File: src/rtl/enc_gray_codec_pipe.sv
// rtl/enc_gray_codec_pipe.sv - pipelined binary<->Gray converter with valid/ready handshake.
// Define ENC_GRAY_ROUNDTRIP_CHECK_EN to enable the output round-trip checker that drives out_err.
module enc_gray_codec_pipe #(
  parameter int WIDTH  = 10,
  parameter int STAGES = 2
) (
  input  logic             clk,
  input  logic             rst,
  input  logic             in_valid,
  output logic             in_ready,
  input  logic             in_mode,
  input  logic [WIDTH-1:0] in_data,
  output logic             out_valid,
  input  logic             out_ready,
  output logic             out_mode,
  output logic [WIDTH-1:0] out_data,
  output logic             out_err
);

  localparam int CHUNK = (WIDTH + STAGES - 1) / STAGES;

  typedef logic [WIDTH-1:0] word_t;

  function automatic word_t b2g(input word_t b);
    return b ^ (b >> 1);
  endfunction

  // Resolve Gray bits [hi-1:lo] to binary; bits above hi-1 must already be binary.
  function automatic word_t g2b_part(input word_t w, input int lo, input int hi);
    word_t r;
    r = w;
    for (int i = WIDTH - 2; i >= 0; i--) begin
      if (i >= lo && i < hi) r[i] = r[i+1] ^ r[i];
    end
    return r;
  endfunction

  function automatic word_t g2b_stage(input word_t w, input int s);
    return g2b_part(w, WIDTH - (s + 1) * CHUNK, WIDTH - s * CHUNK);
  endfunction

  logic                          advance;
  logic [STAGES-1:0]             vld_q, vld_d;
  logic [STAGES-1:0]             mode_q, mode_d;
  logic [STAGES-1:0][WIDTH-1:0]  dat_q, dat_d;

`ifdef ENC_GRAY_ROUNDTRIP_CHECK_EN
  function automatic word_t g2b_full(input word_t w);
    return g2b_part(w, 0, WIDTH);
  endfunction

  logic [STAGES-1:0][WIDTH-1:0]  orig_q, orig_d;
  logic                          err_q, err_d;
`endif

  always_comb begin
    advance = ~vld_q[STAGES-1] | out_ready;
    vld_d   = vld_q;
    mode_d  = mode_q;
    dat_d   = dat_q;
`ifdef ENC_GRAY_ROUNDTRIP_CHECK_EN
    orig_d  = orig_q;
    err_d   = err_q;
`endif
    if (advance) begin
      vld_d[0]  = in_valid;
      mode_d[0] = in_mode;
      dat_d[0]  = in_mode ? g2b_stage(in_data, 0) : b2g(in_data);
`ifdef ENC_GRAY_ROUNDTRIP_CHECK_EN
      orig_d[0] = in_data;
`endif
      // Mode 0 words are finished at stage 0 and simply ride along for equal latency.
      for (int s = 1; s < STAGES; s++) begin
        vld_d[s]  = vld_q[s-1];
        mode_d[s] = mode_q[s-1];
        dat_d[s]  = mode_q[s-1] ? g2b_stage(dat_q[s-1], s) : dat_q[s-1];
`ifdef ENC_GRAY_ROUNDTRIP_CHECK_EN
        orig_d[s] = orig_q[s-1];
`endif
      end
`ifdef ENC_GRAY_ROUNDTRIP_CHECK_EN
      err_d = vld_d[STAGES-1] &
              (mode_d[STAGES-1] ? (b2g(dat_d[STAGES-1]) != orig_d[STAGES-1])
                                : (g2b_full(dat_d[STAGES-1]) != orig_d[STAGES-1]));
`endif
    end
  end

  always_ff @(posedge clk) begin
    if (rst) begin
      vld_q  <= '0;
      mode_q <= '0;
      dat_q  <= '0;
`ifdef ENC_GRAY_ROUNDTRIP_CHECK_EN
      orig_q <= '0;
      err_q  <= 1'b0;
`endif
    end else begin
      vld_q  <= vld_d;
      mode_q <= mode_d;
      dat_q  <= dat_d;
`ifdef ENC_GRAY_ROUNDTRIP_CHECK_EN
      orig_q <= orig_d;
      err_q  <= err_d;
`endif
    end
  end

  assign in_ready  = advance;
  assign out_valid = vld_q[STAGES-1];
  assign out_mode  = mode_q[STAGES-1];
  assign out_data  = dat_q[STAGES-1];
`ifdef ENC_GRAY_ROUNDTRIP_CHECK_EN
  assign out_err   = err_q;
`else
  assign out_err   = 1'b0;
`endif

endmodule

File: config.mk
export PLATFORM = asap7
export DESIGN_NAME = enc_gray_codec_pipe
export DESIGN_NICKNAME = d
export VERILOG_FILES = /design/src/rtl/enc_gray_codec_pipe.sv
export SDC_FILE = /design/constraint.sdc
export NUM_CORES = 1
export LEC_CHECK = 0
export BUFFER_PORTS_ARGS = -buffer_cell BUFx2_ASAP7_75t_R
export CAP_MARGIN = 30
export CORE_ASPECT_RATIO = 0.5
export CORE_MARGIN = 3
export CORE_UTILIZATION = 50
export CORNER = TC
export DETAILED_ROUTE_END_ITERATION = 10
export PLACE_DENSITY = 0.88
export SETUP_SLACK_MARGIN = 50.0
export SKIP_CTS_REPAIR_TIMING = 1
export SLEW_MARGIN = 30
export SYNTH_ARGS = -nofsm -noshare
export SYNTH_HDL_FRONTEND = slang
export SYNTH_SLANG_ARGS = --single-unit
File: constraint.sdc
# times in ps, capacitances in fF
create_clock -name clk -period 230 [get_ports clk]
set_input_delay 23 -clock clk [delete_from_list [all_inputs] [get_ports clk]]
set_output_delay 23 -clock clk [all_outputs]
set_load 5 [all_outputs]
Word level (Yosys, flattened, before mapping)
Cells that the tools add are included. W data, S select, Z words.

Output and inout bits: 14. Register bits: 24. Bits of input ports: 15. Word-level logic and storage cells: 18.

Bitwise logic cells: 12. Multiplexer cells: 2.

Operator list (count): $mux W10 (1); $xor A10 B9 Y10 (1); $xor A1 B1 Y1 (9); $mux W5 (1); $not A1 Y1 (1); $or A1 B1 Y1 (1).

Longest topological paths before layout
Depth in word-level cells: 6. Mapped depth: 6. Depth with buffers taken out: 5.

Worst setup path after synthesis
Ideal clock, no wire load.

Kind: register -> register. From: register dat_q[5] (netlist bit). To: register dat_q (netlist bit out_data[0]). Stages on the path, launching flop included: 6. Setup slack: -5.8 ps. Path buffers: 0. Period minus slack after synthesis: 235.8 ps. Setup time: 6.5 ps. Arrival: 229.3 ps. Required time: 223.5 ps. Cells stage by stage: DFFHQNx1 > XNOR2x1 > XNOR2x1 > XNOR2x1 > OA211x2 > AO221x2.

Word-level cells in the longest chain between the ends: 6.

Ends and longest elaborated chain: start: declaration (RTL line 45) `logic [STAGES-1:0][WIDTH-1:0] dat_q, dat_d;`; start signal: assignment (RTL line 101) `dat_q <= dat_d;`; $xor A1 B1 Y1 (5 in series) (RTL line 33) `if (i >= lo && i < hi) r[i] = r[i+1] ^ r[i];`; $mux W5 (RTL line 76) `dat_d[s] = mode_q[s-1] ? g2b_stage(dat_q[s-1], s) : dat_q[s-1];`.

Every way passes these cells. A chain may end at the register's enable or synchronous reset.

Final worst setup path
From: register dat_q[4] (netlist bit). To: register dat_q (netlist bit out_data[0]).

The elaborated chain is that of the path after synthesis.

==> impl_metrics.yaml <==
placement:
  dp_hpwl_um: 288.4
  globalplace.congestion: 0.5109
  dp_cells: 196
  numPortBuffers: 27
route:
  vias: 1267
  drtIter0Drc: 24
  wire_per_inst_um: 1.846
  drc: 0
  wirelength_m2_um: 146
  viasPerCell: 5.921
  wl_m3_um: 159
  drt_pass1_iterations: 2
  dr_wl_m4_um: 68
  ant_nets: 0
  wl_um: 395
grt:
  grt_pass1_wl_um: 538
  first_global_vias: 1141
  grt_start_max_net_pins: 24
  grtUsageTotal_pct: 2.716
  grt_overflow: 0
synthesis:
  synth_comb_area_leader: "simple AND/OR/NAND/NOR gates"
  synthAdderAreaFrac_pct: 0
  synth_nets: 165
  netlist_area_um2: 19.09
  synth_top_area_cell: "DFFHQNx1"
  synth_cell_types: 18
  yosys_register_bits: 24
  yosysTopAreaCellShare_pct: 36.67
  synth-xor-area-share_pct: 15.43
  ys_seq_area_share_pct: 36.67
  ys_warn_count: 1
  synthTopCellsByArea: "DFFHQNx1, OA211x2, NAND2x1"
  syn_avg_cell_area_um2: 0.1272
  synth_cells: 150
  synth-compound-area-share_pct: 17.27
  synth-simple-area-share_pct: 19.25
floorplan:
  rows: 15
  boundaryPins: 29
  start_util_pct: 54.20
  fp.dieArea_um2: 152.8
  core_region_area_um2: 35.21
  die_w_um: 14.74
  die_height_um: 10.37
cts:
  cts_root_buffer: "BUFx2"
  cts_tree: "done"
  cts_buffers: 3
  cts.sinks: 24
  clkLatencyLatePin_ps: 49
  clockBufferDepth: 2
  clk_pin_slew_ps: 38
  h-tree-depth: 1
timing:
  rsz0062_at_grt: "yes"
  clock.fmax_mhz: 4431
  hold_ws_ps: 2.532
  setup-tns-final_ps: 0
  setup_violations: 0
  clock_skew_ps: 3.291
  hold_viol_final: 0
  min_period_over_period_pct: 98.13
  worstMarginPinSlew_ps: 66.05
  drv_slew: 0
  max_slew_margin_pct: 79.36
  min_period_ps: 225.7
setup_path:
  crit_type: "reg2reg"
  startpoint_type: "register"
  critical_path.most_common_cell: "XNOR2x1"
  endpoint_kind: "register"
  cp_max_fo: 3
  crit_required_ps: 280
  crit_slowest_cell: "DFFHQNx1"
  slowest_delay_ps: 67
  crit_chain: "XNOR2x1 > XNOR2x1 > XNOR2x1 > OA211x2 > AO221x2"
  cp_data_arrival_time_ps: 276
power:
  p_leak_nw: 22.83
  power.total_w: 0.0003158
  p_per_area_mw_per_mm2: 13170
  ir_worst_vdd_mv: 3.435
worst_hold_path:
  worstHoldPathType: "in2reg"
finish:
  multi_input_area_um2: 10.44
  utilization_pct: 68.12
  seqCellArea_um2: 6.998
  fin_cells: 214
  final_nets: 200
  drive_above_1_share_pct: 57.61
  num-fill-cells: 173
  n_antenna_cell: 0
  syn2layout_area_growth_pct: 25.67
run_status:
  status: "finished, final reports clean"
run:
  cap_violations: 0
## stage by stage
stage | setup slack [ps] | area [um^2]
after floorplan | -4.424 | 19.30
after global placement | 9.160 | 21.33
after global routing | 2.932 | 23.98
after CTS | -9.962 | 21.67
after detailed placement | 3.258 | 21.33
final | 4.301 | 23.98
## kinds of logic (layout without fill, tap and decap cells)
kind of cell,after synthesis,in the layout
other,1,1
AOI/OAI and AO/OA,29,29
xor gates and xnor gates,18,18
buffers and inverters,36,70
DFF,24,24
and+or+nand+nor,42,42
## cell usage after synthesis
cell and instances:
DFFHQNx1 24, NAND2x1 23, BUFx2 19, OA211x2 18, INVx1 17, XNOR2x2 11
AND2x2 7, NOR2x1 7, XNOR2x1 4, AO21x1 3, OA21x2 3, OAI21x1 3
OR3x1 3, XOR2x2 3, AND3x1 2, AO221x2 1, AOI21x1 1, TIELOx1 1
## registers in the layout (all words and copies together) (netlist names)
name	flops
vld_q	2
mode_q	2
out_data	10
dat_q	10
## placed cells by master, fill, tap and decap left out
cell type / instances
BUFx2: 29
DFFHQNx1: 24
OA211x2: 18
INVx1: 16
NAND2x1: 15
BUFx3: 15
XNOR2x2: 11
NAND2x2: 8
AND2x2: 7
NOR2x1: 6
XNOR2x1: 4
XOR2x2: 3
OR3x1: 3
OA21x2: 3
AO21x1: 3
OAI21x1: 3
BUFx4f: 3
BUFx6f: 3
AND3x1: 2
BUFx12f: 2
NOR2x2: 1
INVx5: 1
AO221x2: 1
AOI21x1: 1
TIELOx1: 1
INVx4: 1
## worst max-delay path, delay by kind of cell (launching register included)
family | cells | cell delay, ps
xor gates and xnor gates | 3 | 90
DFF | 1 | 67
AOI/OAI and AO/OA | 2 | 70
## layer usage
metal  GRT usage [%]  vias to the layer above  part of all wire, %
M1                 -                      527                    -
M2             5.599                      639                   37
M3             4.443                       84                   40
M4             2.370                       17                   17
M5             1.072                        0                  5.3
M6                 0                        0                    0
M7                 0                        -                    0
## cell type report
cell class | instances | share of cell area (%)
inverters | 17 | 3.343
repair inverters | 1 | 0.3647
repair buffers | 48 | 18.36
tie cells | 1 | 0.1824
well taps | 30 | 3.647
flip-flops and latches | 24 | 29.18
clock buffers | 4 | 1.398
multi-input cells | 89 | 43.53
## final timing paths
path	from	to	slack (ps)	cells past startpoint
min	rst	vld_q[1]	3	3
max	dat_q[4]	out_data[0]	4	5
max reg2reg	dat_q[4]	out_data[0]	4	5
min reg2reg	vld_q[0]	vld_q[1]	59	1
## report_power, final
part / switching [W] / internal (W)
logic: 0.0000524 / 0.0000590
clock network: 0.0000359 / 0.0000214
registers: 0.00000897 / 0.000138
total: 0.0000973 / 0.000219
No activity file was read; power rests on OpenSTA's default activity.
